==> config.mk <==
export PLATFORM = asap7
export DESIGN_NAME = alarm_set_controller
export DESIGN_NICKNAME = d
export VERILOG_FILES = /design/src/rtl/alarm_set_controller.sv
export SDC_FILE = /design/constraint.sdc
export NUM_CORES = 1
export LEC_CHECK = 0
export ABC_CLOCK_PERIOD_IN_PS = 270
export BUFFER_PORTS_ARGS = -buffer_cell BUFx2_ASAP7_75t_R
export CAP_MARGIN = 10
export CORE_MARGIN = 1
export CORE_UTILIZATION = 50
export CORNER = BC
export CTS_BUF_LIST = BUFx8_ASAP7_75t_R
export DETAILED_ROUTE_END_ITERATION = 7
export HOLD_SLACK_MARGIN = 6.0
export MAX_ROUTING_LAYER = M5
export PLACE_DENSITY_LB_ADDON = 0.12
export SLEW_MARGIN = 20
export SYNTH_ARGS = -nofsm -noshare
export SYNTH_HDL_FRONTEND = slang
export SYNTH_SLANG_ARGS = --single-unit
==> constraint.sdc <==
# times in ps, capacitances in fF
create_clock -name clk -period 270 [get_ports clk]
set_input_delay 54 -clock clk [delete_from_list [all_inputs] [get_ports clk]]
set_output_delay 54 -clock clk [all_outputs]
set_load 5 [all_outputs]
==> src/rtl/alarm_set_controller.sv <==
// rtl/alarm_set_controller.sv - alarm field editing, edge-detected keys and arm/ring sequencing
module alarm_set_controller #(
  parameter int RING_SECONDS = 60
) (
  input  logic       clk,
  input  logic       reset,
  input  logic       left_key,
  input  logic       right_key,
  input  logic       up_key,
  input  logic       arm_key,
  input  logic       tick_1hz,
  input  logic [5:0] cur_sec,
  input  logic [5:0] cur_min,
  input  logic [4:0] cur_hour,
  output logic [5:0] alarm_sec,
  output logic [5:0] alarm_min,
  output logic [4:0] alarm_hour,
  output logic [1:0] state,
  output logic       upsec,
  output logic       upmin,
  output logic       uphour,
  output logic       armed,
  output logic       ringing
);

  typedef enum logic [1:0] {
    DISARMED = 2'd0,
    ARMED    = 2'd1,
    RINGING  = 2'd2
  } arm_state_t;

  localparam logic [7:0] RING_LIMIT = 8'(RING_SECONDS);

  arm_state_t arm_state;
  logic [7:0] ring_cnt;
  logic       left_q;
  logic       right_q;
  logic       up_q;
  logic       arm_q;
  logic       ready;
  logic       up_req;
  logic [1:0] up_sel;

  logic left_ev;
  logic right_ev;
  logic up_ev;
  logic arm_ev;
  logic match;

  // ready stays low for the first edge after reset so a key held through
  // release loads its history instead of producing an event
  assign left_ev  = ready & left_key  & ~left_q;
  assign right_ev = ready & right_key & ~right_q;
  assign up_ev    = ready & up_key    & ~up_q;
  assign arm_ev   = ready & arm_key   & ~arm_q;

  assign match = tick_1hz && (cur_sec == alarm_sec) && (cur_min == alarm_min)
                 && (cur_hour == alarm_hour);

  always_ff @(posedge clk) begin
    if (!reset) begin
      left_q  <= 1'b0;
      right_q <= 1'b0;
      up_q    <= 1'b0;
      arm_q   <= 1'b0;
      ready   <= 1'b0;
    end else begin
      left_q  <= left_key;
      right_q <= right_key;
      up_q    <= up_key;
      arm_q   <= arm_key;
      ready   <= 1'b1;
    end
  end

  always_ff @(posedge clk) begin
    if (!reset) begin
      state <= 2'd0;
    end else if (left_ev && !right_ev && state != 2'd2) begin
      state <= state + 2'd1;
    end else if (right_ev && !left_ev && state != 2'd0) begin
      state <= state - 2'd1;
    end
  end

  // Increment is applied one edge after the up event, using the select
  // value captured at the event edge.
  always_ff @(posedge clk) begin
    if (!reset) begin
      up_req     <= 1'b0;
      up_sel     <= 2'd0;
      alarm_sec  <= 6'd0;
      alarm_min  <= 6'd0;
      alarm_hour <= 5'd0;
      upsec      <= 1'b0;
      upmin      <= 1'b0;
      uphour     <= 1'b0;
    end else begin
      up_req <= up_ev && (arm_state != RINGING);
      up_sel <= state;
      upsec  <= 1'b0;
      upmin  <= 1'b0;
      uphour <= 1'b0;
      if (up_req) begin
        case (up_sel)
          2'd0: begin
            alarm_sec <= (alarm_sec == 6'd59) ? 6'd0 : alarm_sec + 6'd1;
            upsec     <= 1'b1;
          end
          2'd1: begin
            alarm_min <= (alarm_min == 6'd59) ? 6'd0 : alarm_min + 6'd1;
            upmin     <= 1'b1;
          end
          2'd2: begin
            alarm_hour <= (alarm_hour == 5'd23) ? 5'd0 : alarm_hour + 5'd1;
            uphour     <= 1'b1;
          end
          default: ;
        endcase
      end
    end
  end

  // Arm events take priority over match and over the final ring tick.
  always_ff @(posedge clk) begin
    if (!reset) begin
      arm_state <= DISARMED;
      ring_cnt  <= 8'd0;
      armed     <= 1'b0;
      ringing   <= 1'b0;
    end else begin
      case (arm_state)
        DISARMED: begin
          if (arm_ev) begin
            arm_state <= ARMED;
            armed     <= 1'b1;
            ringing   <= 1'b0;
          end
        end
        ARMED: begin
          if (arm_ev) begin
            arm_state <= DISARMED;
            armed     <= 1'b0;
            ringing   <= 1'b0;
          end else if (match) begin
            arm_state <= RINGING;
            ring_cnt  <= 8'd0;
            armed     <= 1'b1;
            ringing   <= 1'b1;
          end
        end
        RINGING: begin
          if (arm_ev) begin
            arm_state <= DISARMED;
            armed     <= 1'b0;
            ringing   <= 1'b0;
          end else if (tick_1hz) begin
            if (ring_cnt + 8'd1 == RING_LIMIT) begin
              arm_state <= ARMED;
              ring_cnt  <= 8'd0;
              armed     <= 1'b1;
              ringing   <= 1'b0;
            end else begin
              ring_cnt <= ring_cnt + 8'd1;
            end
          end
        end
        default: begin
          arm_state <= DISARMED;
          armed     <= 1'b0;
          ringing   <= 1'b0;
        end
      endcase
    end
  end

endmodule

Yosys cells after proc, flatten, opt, wreduce, memory -nomap -nowiden
Index checks and enable logic that the tools add are counted.
- mux-type cells: 34
- equality and inequality tests: 21
- bitwise operators: 12
- reduce and logical (&&, ||, !) cells: 21
- add/subtract/negate cells: 6
- operator list (kind ; number):
    two-way mux 8 bit ; 5
    two-way mux 2 bit ; 8
    case mux 8 bit (2 select lines) ; 1
    two-way mux 1 bit ; 14
    != test 2 bit (second input constant) ; 7
    adder 6 x 1 -> 6 bit (second input constant) ; 2
    == test 6 bit ; 2
    == test 6 bit (second input constant) ; 2
    two-way mux 6 bit ; 2
    != test 3 bit (second input constant) ; 3
    adder 8 x 1 -> 8 bit (second input constant) ; 1
    bitwise AND 1 bit ; 8
    == test 8 x 6 -> 1 bit (second input constant) ; 1
    logical AND 1 bit ; 8
    AND reduction 2 bit ; 4
    case mux 1 bit (3 select lines) ; 2
    case mux 2 bit (3 select lines) ; 1
    nonzero test 2 bit ; 3
    adder 5 x 1 -> 5 bit (second input constant) ; 1
    == test 5 bit ; 1
    == test 5 bit (second input constant) ; 1
    two-way mux 5 bit ; 1
    AND reduction 5 bit ; 1
    == test 2 x 1 -> 1 bit (second input constant) ; 2
    other kinds (7) ; 13
- logic and storage cells: 112
- output and inout port bits: 24
- bits in registers: 42
- input bits: 24

Logic depth before layout (Yosys ltp)
Gate-level depths: netlist of the first run.
- word-level depth: 7
- mapped depth: 6
- mapped depth without buffers: 5

Worst setup path after synthesis of the first run
No wires, ideal clock.
- path kind: input-to-reg
- from: input cur_hour[4]
- to: register ringing
- path buffers: 0
- required time: 254.6 ps
- setup time: 15.4 ps
- setup slack: 85.7 ps
- arrival time: 168.9 ps
- stages on the path: 5
- cell sequence: XOR2x2 > AND4x1 > AND5x2 > OA211x2 > AO32x1
- longest elaborated chain between the ends: 4
- RTL lines (item ; RTL line ; RTL):
    start, declared ; 14 ; input logic [4:0] cur_hour,
    == test 5 bit ; 58 ; && (cur_hour == alarm_hour);
    logical AND 1 bit ; 58 ;
    != test 3 bit (no source line) ; n/a ;
    AND reduction 4 bit (no source line) ; n/a ;
    end signal, assigned ; 130 ; ringing <= 1'b0;
    end signal, assigned ; 137 ; ringing <= 1'b0;
    end signal, assigned ; 144 ; ringing <= 1'b0;
    end, declared ; 23 ; output logic ringing
No other way between the ends.
A chain may end at the register's enable or synchronous reset.

Worst setup path in the final report of the first run
- from: register alarm_min[4]
- to: output alarm_min[4]
- RTL lines (item ; RTL line ; RTL):
    start, declared ; 16 ; output logic [5:0] alarm_min,
    start signal, assigned ; 111 ; alarm_min <= (alarm_min == 6'd59) ? 6'd0 : alarm_min + 6'd1;
No word-level cell between the ends.

==> results of run 1 <==
per-layer routing:
layer  vias up  track usage (%)  share of wire (%)
M2        1287            18.12                 46
M1        1023                -                  -
M4          32            2.096                4.8
M6           0                -                  0
M5           0            2.064                3.7
M7           -                -                  0
M3         107            13.69                 46
report_power, final:
group | total (W) | internal, W | switching, W | leakage [nW]
sequential | 0.000239 | 0.000234 | 0.00000478 | 6.72
clock | 0.000179 | 0.0000912 | 0.0000876 | 0.957
combinational | 0.0000550 | 0.0000271 | 0.0000279 | 18.2
sequential cells by signal (all words and copies together) (netlist names), 2 cells and up:
signal	cells
alarm_sec	6
state	2
ring_cnt	8
up_sel	2
alarm_hour	5
alarm_min	6
through the flow:
stage               instances  instance area (um2)  setup slack [ps]   power, W
floorplan                 275                34.45             85.70  0.0002857
global placement          375                39.10             69.41  0.0003011
detailed placement        375                39.10             68.87  0.0003014
CTS                       383                40.24             79.27  0.0004750
global route              383                40.24             74.90  0.0004839
finish                    383                40.24             79.58  0.0004727
layout by cell type (no fill, tap or decap), drive strengths merged, types with 13 or more instances in the layout:
cell type,Yosys,layout
NAND2,13,13
AND2,25,25
NOR2,17,17
XOR2,14,14
DFFHQN,41,41
OA21,17,17
INV,39,42
BUF,8,53
AND3,21,21
area by class of cell:
| cell class | instances | area, um2 | share of cell area (%) |
|---|---|---|---|
| multi-input combinational | 187 | 20.12 | 50.00 |
| sequential | 41 | 11.96 | 29.71 |
| timing repair buffer | 48 | 3.572 | 8.877 |
| tap | 60 | 1.750 | 4.348 |
| inverter | 39 | 1.706 | 4.239 |
| clock buffer | 5 | 0.8748 | 2.174 |
| clock inverter | 3 | 0.2624 | 0.6522 |
worst max path at each step:
| stage | to | slack (ps) | cells past startpoint |
|---|---|---|---|
| 2_1_floorplan | ringing$_SDFFE_PN0P_ | 86 | 5 |
| 3_3_place_gp | ringing$_SDFFE_PN0P_ | 69 | 6 |
| 3_5_place_dp | ringing$_SDFFE_PN0P_ | 69 | 6 |
| 4_1_cts | alarm_min[4] | 79 | 2 |
| 5_1_grt | alarm_min[4] | 75 | 2 |
| 6_report | alarm_min[4] | 80 | 2 |
kinds of logic after synthesis:
family                     share of synthesized area (%)
and+or+nand+nor                                    32.59
AOI/OAI and AO/OA                                  17.65
buffers and inverters                              6.898
DFF                                                34.70
xor gates and xnor gates                           7.787
adders and majority gates                         0.3809
worst register-to-register path, stage delays in order (launching register included):
cell and delay, ps:
DFFHQNx1 50, XOR2x2 32, AND4x1 21, AND5x2 34, OA211x2 24, AO32x1 18
==> summary.txt, run 1 <==
Route
  • M2 wire length: roughly 290 um
  • M3 routed WL: between 200 and 300 um
  • DRC Markers: 0
  • DRT iter0 DRCs: 25
  • First-pass detailed-route iteration total: 4
  • Post-route ant nets: 0
  • WL per Instance: 1.640 um
  • DR WL M4: 30 um
  • Vias: 2,449
  • Avg Vias per Cell: about 6.4
  • WL final: 628 um

Synth
  • Most frequent cells after synthesis: DFFHQNx1, INVx1, AND2x2
  • Ys Warns: 1
  • Synth cell types: 34
  • Synth Flop Type: DFFHQNx1
  • #FFs+latches synth: 41
  • Synth area leaders: DFFHQNx1, AND2x2, AND3x1, OA21x2, INVx1
  • Share of the synthesized area in the top cell type: 34.70%
  • Yosys top cell by area: DFFHQNx1
  • Synthesized area: approximately 34 um2
  • Sequential cell area fraction in the yosys report: 34.70%
  • Top-count cell post-synth: DFFHQNx1
  • Post-synth ARST share: 0%
  • Post-synth net total: 299
  • Mapped Cells: roughly 280
  • Synthesized area per cell: roughly 0.13 um2

Layout
  • Share of layout cells above drive strength 1: roughly 38%
  • Final Core Density: 60.13%
  • Area Growth Syn to Fin: 16.80%
  • Layout net count: 346
  • Fillers: 427
  • Number of antenna diodes: 0

Power and ir drop
  • Leakage power: ~26 nW
  • Worst vdd ir: 4.112 mV
  • Pwr Density: ~12,000 mW/mm2

GRT
  • Global-route wire length before repair: 1.038 mm
  • Number of global-route vias before repair: 2,331
  • Largest net degree at the start of global routing: 28
  • GRT overflow: 0
  • Gr usage total: 9.584%

CTS
  • Clk sinks: 41
  • Root buffer cell: BUFx8
  • Clock insertion delay at the later pin of the skew report: 37 ps
  • Clk pin slew, worst setup/hold paths: 14 ps
  • Postcts setup bufs: 0
  • H-tree Lvls: 2
  • CTS Buffer Depth: 2
  • Number of CTS-inserted buffers: 5
  • Post-CTS sizing: 0
  • CTS tree: built
  • Hold Buf Count CTS: 0

Status
  • Status: complete, no violations

Die
  • Die X-Extent: 10.30 um
  • Die Y: 10.30 um
  • I/O pin total: 48
  • Rows: 30
  • Starting Density: between 50% and 60%
  • Core Area: about 67 um2
  • Die ar.: 106.1 um2

Timing
  • Fin. Hold Viols: 0
  • Tcrit/Tclk final: between 70 and 80%
  • Relative slew slack: 76.64%
  • Layout Skew: approximately 2.8 ps
  • RSZ-0062 raised after global routing: false
  • WHS: 28.68 ps
  • TNS Setup: 0 ps
  • Slew Viols, Final: 0
  • Fmax: 5252 MHz
  • Worst-Margin Slew: about 75 ps
  • Setup violators final: 0
  • Final Critical Period: 190.4 ps

Critical path
  • Slowest Stage Delay on Critical Path: between 50 and 60 ps
  • CP Cell Sequence: INVx1 -> BUFx2
  • Critical Path Start: alarm_min[4]$_SDFFE_PN0P_
  • Critical Path RT: between 200 and 250 ps
  • Crit path DAT: 136 ps
  • Worst R2R Setup Slack: about 80 ps
  • Critical Path End Type: output pin
  • Critical path peak fanout: 6
  • WS Path Type: flip-flop to output pin
  • Crit-path leading delay family: flip-flops
  • FF-to-FF End: ringing$_SDFFE_PN0P_
  • R2r startpoint: alarm_sec[4]$_SDFFE_PN0P_
  • Reg2Reg Depth: 5
  • Slowest-stage cell, CP: DFFHQNx1
  • Worst Setup Start Kind: flip-flop
  • WP buf/inv: 2

Placed design
  • Placer's final routability congestion estimate: around 0.56
  • Final HPWL DP: 485.8 um
  • # port buffers: 47

Worst hold path
  • Hold Crit Start: up_key
  • Hold Path Sink: up_q$_SDFF_PN0_
  • Worst hold path depth: 2
  • Worst Hold Class: input pin to flip-flop

Run
  • Number of max-cap violations: 0
Power figures use the tool's default switching activity.
==> run 2, diff against run 1 <==
Settings changed: ABC_AREA from default to 1, ABC_CLOCK_PERIOD_IN_PS 270 to 176.
Clock period 270 ps to 176 ps, I/O delays scaled along.
==> run 2 against run 1 <==
The flow now finishes with violations (negative setup slack). Critical path depth grew 8. First-iteration DRC count shrank 16%. Die area grew 2.8%. Worst setup slack lost 87 ps. Final area grew 15%. Combinational power grew to 2.5 times the previous value. Routed wire length grew 3.8%. Global-route usage grew 0.50 points. Critical path type is now flip-flop to flip-flop. Critical endpoint is now ring_cnt[2]$_SDFFE_PN0P_. Largest power group unchanged.
==> summary.txt, run 2 <==
Status
  • Status: finished, violations left
  • Failing checks: negative setup slack

Synth
  • #FFs+latches synth: 41
  • Top-count cell post-synth: INVx1
  • Post-synth net total: between 300 and 400
  • Synthesized area: ~36 um2
  • Mapped Cells: about 290
  • Most frequent cells after synthesis: INVx1, DFFHQNx1, NAND2x1
  • Synthesized area per cell: 0.1243 um2
  • Synth cell types: 29
  • Ys Warns: 1
  • Synth Flop Type: DFFHQNx1
  • Share of the synthesized area in the top cell type: 33.52%
  • Yosys top cell by area: DFFHQNx1
  • Post-synth ARST share: 0%
  • Synth area leaders: DFFHQNx1, NAND2x1, XOR2x2, INVx1, NOR2x1
  • Sequential cell area fraction in the yosys report: 33.52%

Route
  • Vias: 2,578
  • DRT iter0 DRCs: 21
  • Avg Vias per Cell: about 5.8
  • First-pass detailed-route iteration total: 2
  • WL per Instance: 1.459 um
  • M2 wire length: 265 um
  • WL final: 652 um
  • DR WL M4: 41 um
  • Post-route ant nets: 0
  • DRC Markers: 0
  • M3 routed WL: 314 um

GRT
  • GRT overflow: 0
  • Gr usage total: 10.08%
  • Global-route wire length before repair: around 1.1 mm
  • Largest net degree at the start of global routing: 16
  • Number of global-route vias before repair: 2,609

Timing
  • Fin. Hold Viols: 0
  • Slew Viols, Final: 0
  • Relative slew slack: 86.68%
  • Layout Skew: 2.902 ps
  • Setup ws final: -6.963 ps
  • Tcrit/Tclk final: 104.0%
  • Setup violators final: 9
  • Fmax: about 5500 MHz
  • RSZ-0062 raised after global routing: true
  • TNS Setup: -37.64 ps
  • Worst-Margin Slew: 42.64 ps
  • Final Critical Period: 183.0 ps

Die
  • Rows: 30
  • Die X-Extent: 10.45 um
  • Die ar.: 109.1 um2
  • I/O pin total: 48
  • Starting Density: 52.60%
  • Die Y: around 10 um
  • Core Area: 67.80 um2

Critical path
  • WS Path Type: flip-flop to flip-flop
  • Crit path DAT: 209 ps
  • Worst R2R Setup Slack: -7 ps
  • Slowest-stage cell, CP: DFFHQNx1
  • Critical Path End Type: flip-flop
  • R2r startpoint: alarm_hour[3]$_SDFFE_PN0P_
  • Worst Setup Start Kind: flip-flop
  • FF-to-FF End: ring_cnt[2]$_SDFFE_PN0P_
  • Reg2Reg Depth: 10
  • Critical Path Start: alarm_hour[3]$_SDFFE_PN0P_
  • Critical path peak fanout: 8
  • Critical Path RT: 202 ps
  • Slowest Stage Delay on Critical Path: ~41 ps
  • Crit path to: ring_cnt[2]$_SDFFE_PN0P_
  • CP Cell Sequence: XNOR2x2 -> NOR2x2 -> NAND2x2 -> INVx2 -> NAND2x1 -> OAI21x1 -> NAND2x2 -> NOR2x2 -> NAND2x1 -> AOI21x1

CTS
  • Clk pin slew, worst setup/hold paths: 14 ps
  • Hold Buf Count CTS: 0
  • Root buffer cell: BUFx8
  • Number of CTS-inserted buffers: 5
  • H-tree Lvls: 2
  • CTS Buffer Depth: 2
  • Clock insertion delay at the later pin of the skew report: 38 ps
  • Clk sinks: 41
  • CTS tree: built

Run
  • Number of max-cap violations: 0

Layout
  • Commonest non-fill, non-tap cell in the layout: BUFx3
  • Share of layout cells above drive strength 1: between 40% and 50%
  • Layout net count: 410
  • Most frequent cells in the layout: BUFx3, INVx1, BUFx2
  • Max reg flops: 8
  • Number of antenna diodes: 0
  • Largest regs: ring_cnt x8, alarm_min x6, alarm_sec x6
  • Finished Layout Cells: between 400 and 500
  • Fin area: 46.45 um2
  • Reg with most FFs: ring_cnt
  • Area Growth Syn to Fin: 30.25%

Placed design
  • Placed Area: approximately 45 um2
  • Final HPWL DP: 532.4 um
  • Placed insts: ~440
  • Placer's final routability congestion estimate: ~0.58
  • # port buffers: 47

Power and ir drop
  • Total power: roughly 0.00079 W
  • Worst vdd ir: 5.026 mV
  • Pwr Density: 17,030 mW/mm2
  • Leakage power: 33.04 nW

Worst hold path
  • Worst Hold Class: input pin to flip-flop
## run 2: timing repair
action / 4_1_cts / 5_1_grt
setup buffers: 2 / 1
setup endpoints to repair: 8 / 13
pin swaps: 12 / 8
gates resized for setup: 1 / 4
## run 2: stage by stage
step	hold slack (ps)	util [%]	setup WS (ps)
floorplan	26.00	-	-25.10
global placement	33.82	65.91	-9.279
detailed placement	34.24	65.91	-13.09
CTS	9.195	68.30	-6.713
global route	8.234	68.52	-13.62
finish	9.617	68.52	-6.963
## run 2: cell families after synthesis
kind of cell | Yosys count | synth area share [%]
compound gates | 50 | 15.54
xor+xnor | 22 | 9.975
buf+inv | 57 | 7.850
flops | 41 | 33.52
simple gates | 117 | 33.12
## run 2: worst min-delay path by stage
stage	start	endpoint	slack [ps]	cells after the start
final	up_key	up_q$_SDFF_PN0_	10	2
after global routing	up_key	up_q$_SDFF_PN0_	8	2
after CTS	up_key	up_q$_SDFF_PN0_	9	2
after detailed placement	up_q$_SDFF_PN0_	up_req$_SDFF_PN0_	34	1
after global placement	up_q$_SDFF_PN0_	up_req$_SDFF_PN0_	34	1
after floorplan	reset	ready$_DFF_P_	26	0
## run 2: area by class of cell
class | instances | area (um2)
clock buffer | 5 | 0.8748
clock inverter | 3 | 0.5103
fill | 384 | 21.35
inverter | 53 | 2.464
multi-input combinational | 189 | 21.02
sequential | 41 | 11.97
tap | 60 | 1.750
timing repair buffer | 96 | 7.859
## run 2: power by group
part	internal (W)	switching [W]
Clock	0.000143	0.000144
Sequential	0.000360	0.00000509
Combinational	0.0000614	0.0000782
## run 2: per-layer routing
metal / share of wire, % / vias to the layer above / global-route usage (%)
M6: 0 / 0 / -
M5: 4.9 / 0 / 3.360
M4: 6.3 / 34 / 2.130
M3: 48 / 107 / 15.17
M2: 41 / 1342 / 17.20
M7: 0 / - / -
M1: - / 1095 / -
## run 2: worst max-delay path, delay by kind of cell (launching register included)
kind | cells | cell delay [ps]
compound gates | 2 | 25
xor+xnor | 1 | 29
buf+inv | 1 | 6
flops | 1 | 41
simple gates | 6 | 67
==> run 3, diff against run 2 <==
Settings changed: PLACE_DENSITY from default to 0.74, PLACE_DENSITY_LB_ADDON 0.12 to default.
==> run 3 against run 2 <==
The flow still finishes with violations (negative setup slack). Final area shrank 1.3%. Largest power group unchanged. Core utilization shrank 0.86 points. Maximum frequency grew 1.6%. Cell count shrank 0.67%. Hold slack gained 0.26 ps. Routed wire length shrank 8.3%.
==> summary.txt, run 3 (synthesis gave the netlist of run 2 again) <==
Route
  • WL per Instance: 1.347 um
  • M2 wire length: ~260 um
  • Avg Vias per Cell: 5.732
  • Vias: 2,545
  • First-pass detailed-route iteration total: 3
  • DR WL M4: 43 um
  • Post-route ant nets: 0
  • M3 routed WL: 273 um
  • DRC Markers: 0
  • WL final: 598 um
  • DRT iter0 DRCs: 5

Layout
  • Fin area: 45.87 um2
  • Commonest non-fill, non-tap cell in the layout: INVx1
  • Fillers: 379
  • Final Core Density: 67.66%
  • Most frequent cells in the layout: INVx1, BUFx2, BUFx3
  • Layout net count: slightly above 400
  • Largest regs: ring_cnt x8, alarm_min x6, alarm_sec x6
  • Number of antenna diodes: 0
  • Max reg flops: 8
  • Multi-input gate area: ~21 um2
  • Area Growth Syn to Fin: 28.62%
  • Finished Layout Cells: 444
  • Reg area: 11.97 um2
  • Share of layout cells above drive strength 1: a little over two fifths
  • Reg with most FFs: ring_cnt

Timing
  • Tcrit/Tclk final: 102.3%
  • Setup ws final: -4.018 ps
  • Layout Skew: roughly 2.3 ps
  • Relative slew slack: 88.25%
  • Setup violators final: 8
  • RSZ-0062 raised after global routing: true
  • Slew Viols, Final: 0
  • Fin. Hold Viols: 0
  • Worst-Margin Slew: 37.59 ps
  • Fmax: ~5600 MHz
  • Final Critical Period: 180.0 ps

Die
  • Starting Density: 52.60%
  • Die ar.: 109.1 um2
  • Rows: 30
  • Die X-Extent: 10.45 um
  • Core Area: 67.80 um2
  • Die Y: between 10 and 15 um
  • I/O pin total: between 40 and 50

Status
  • Status: finished, violations left
  • Failing checks: negative setup slack

Critical path
  • Critical Path RT: 203 ps
  • Crit path DAT: 207 ps
  • WS Path Type: flip-flop to flip-flop
  • Worst Setup Start Kind: flip-flop
  • Critical Path End Type: flip-flop
  • Critical path peak fanout: 4

CTS
  • Clk sinks: 41
  • Root buffer cell: BUFx8
  • H-tree Lvls: 2
  • Clk pin slew, worst setup/hold paths: ~13 ps
  • Clock insertion delay at the later pin of the skew report: 37 ps
  • CTS tree: built
  • Hold Buf Count CTS: 0
  • CTS Buffer Depth: 2
  • Number of CTS-inserted buffers: 5

Power and ir drop
  • Leakage power: 32.53 nW
  • Pwr Density: about 17,000 mW/mm2
  • Total power: approximately 0.00077 W
  • Worst vdd ir: 6.585 mV

Placed design
  • # port buffers: 47
  • Dpl ws: -12.60 ps
  • Placed Area: ~44 um2
  • Placer's final routability congestion estimate: 0.5833
  • Final HPWL DP: 496.2 um
  • Placed insts: roughly 430

GRT
  • Number of global-route vias before repair: 2,490
  • GRT overflow: 0
  • Global-route wire length before repair: just over 1 mm
  • Largest net degree at the start of global routing: 14
  • Gr usage total: 9.270%

Worst hold path
  • Worst Hold Class: input pin to flip-flop

Run
  • Number of max-cap violations: 0
## run 3: timing repair
action	in CTS	in global routing
gates resized for setup	1	2
setup buffers	1	2
setup endpoints to repair	8	12
pin swaps	14	23
## run 3: final timing paths
kind,to,slack [ps],startpoint,cells past startpoint
max,ring_cnt[3]$_SDFFE_PN0P_,-4,ring_cnt[0]$_SDFFE_PN0P_,10
min,ready$_DFF_P_,10,reset,1
max reg2reg,ring_cnt[3]$_SDFFE_PN0P_,-4,ring_cnt[0]$_SDFFE_PN0P_,10
min reg2reg,up_req$_SDFF_PN0_,34,up_q$_SDFF_PN0_,1
## run 3: final cells by class
cell class	count	area share (%)
timing repair buffer	93	16.53
clock inverter	3	0.4768
inverter	53	5.340
tap	60	3.814
sequential	41	26.10
multi-input combinational	189	45.84
clock buffer	5	1.907
## run 3: routing by layer
layer	GRT usage (%)	vias up	part of all wire, %
M7	-	-	0
M6	-	0	0
M5	3.016	0	4.3
M4	2.203	28	7.2
M3	13.61	112	46
M2	16.05	1316	43
M1	-	1089	-
## run 3: power by group
part | switching (W) | total [W] | internal, W
Combinational | 0.0000767 | 0.000136 | 0.0000597
Clock | 0.000129 | 0.000266 | 0.000138
Sequential | 0.00000497 | 0.000365 | 0.000360
Total | 0.000210 | 0.000768 | 0.000558
## run 3: stage by stage
stage | hold WS, ps | setup TNS, ps
6_report | 9.878 | -23.05
5_1_grt | 8.957 | -83.24
4_1_cts | 9.242 | -27.59
3_5_place_dp | 34.02 | -96.78
3_3_place_gp | 33.56 | -85.00
2_1_floorplan | 26.00 | -220.8
## run 3: worst max-delay path, stage by stage, from the launching register on
cell and delay (ps):
DFFHQNx1 45, NOR2x2 14, NAND2x2 12, NOR2x2 11, NAND2x2 13, NOR2x1 13
OAI21x1 18, NAND2x2 13, NOR2x1 11, NAND2x1 8, AOI21x1 9
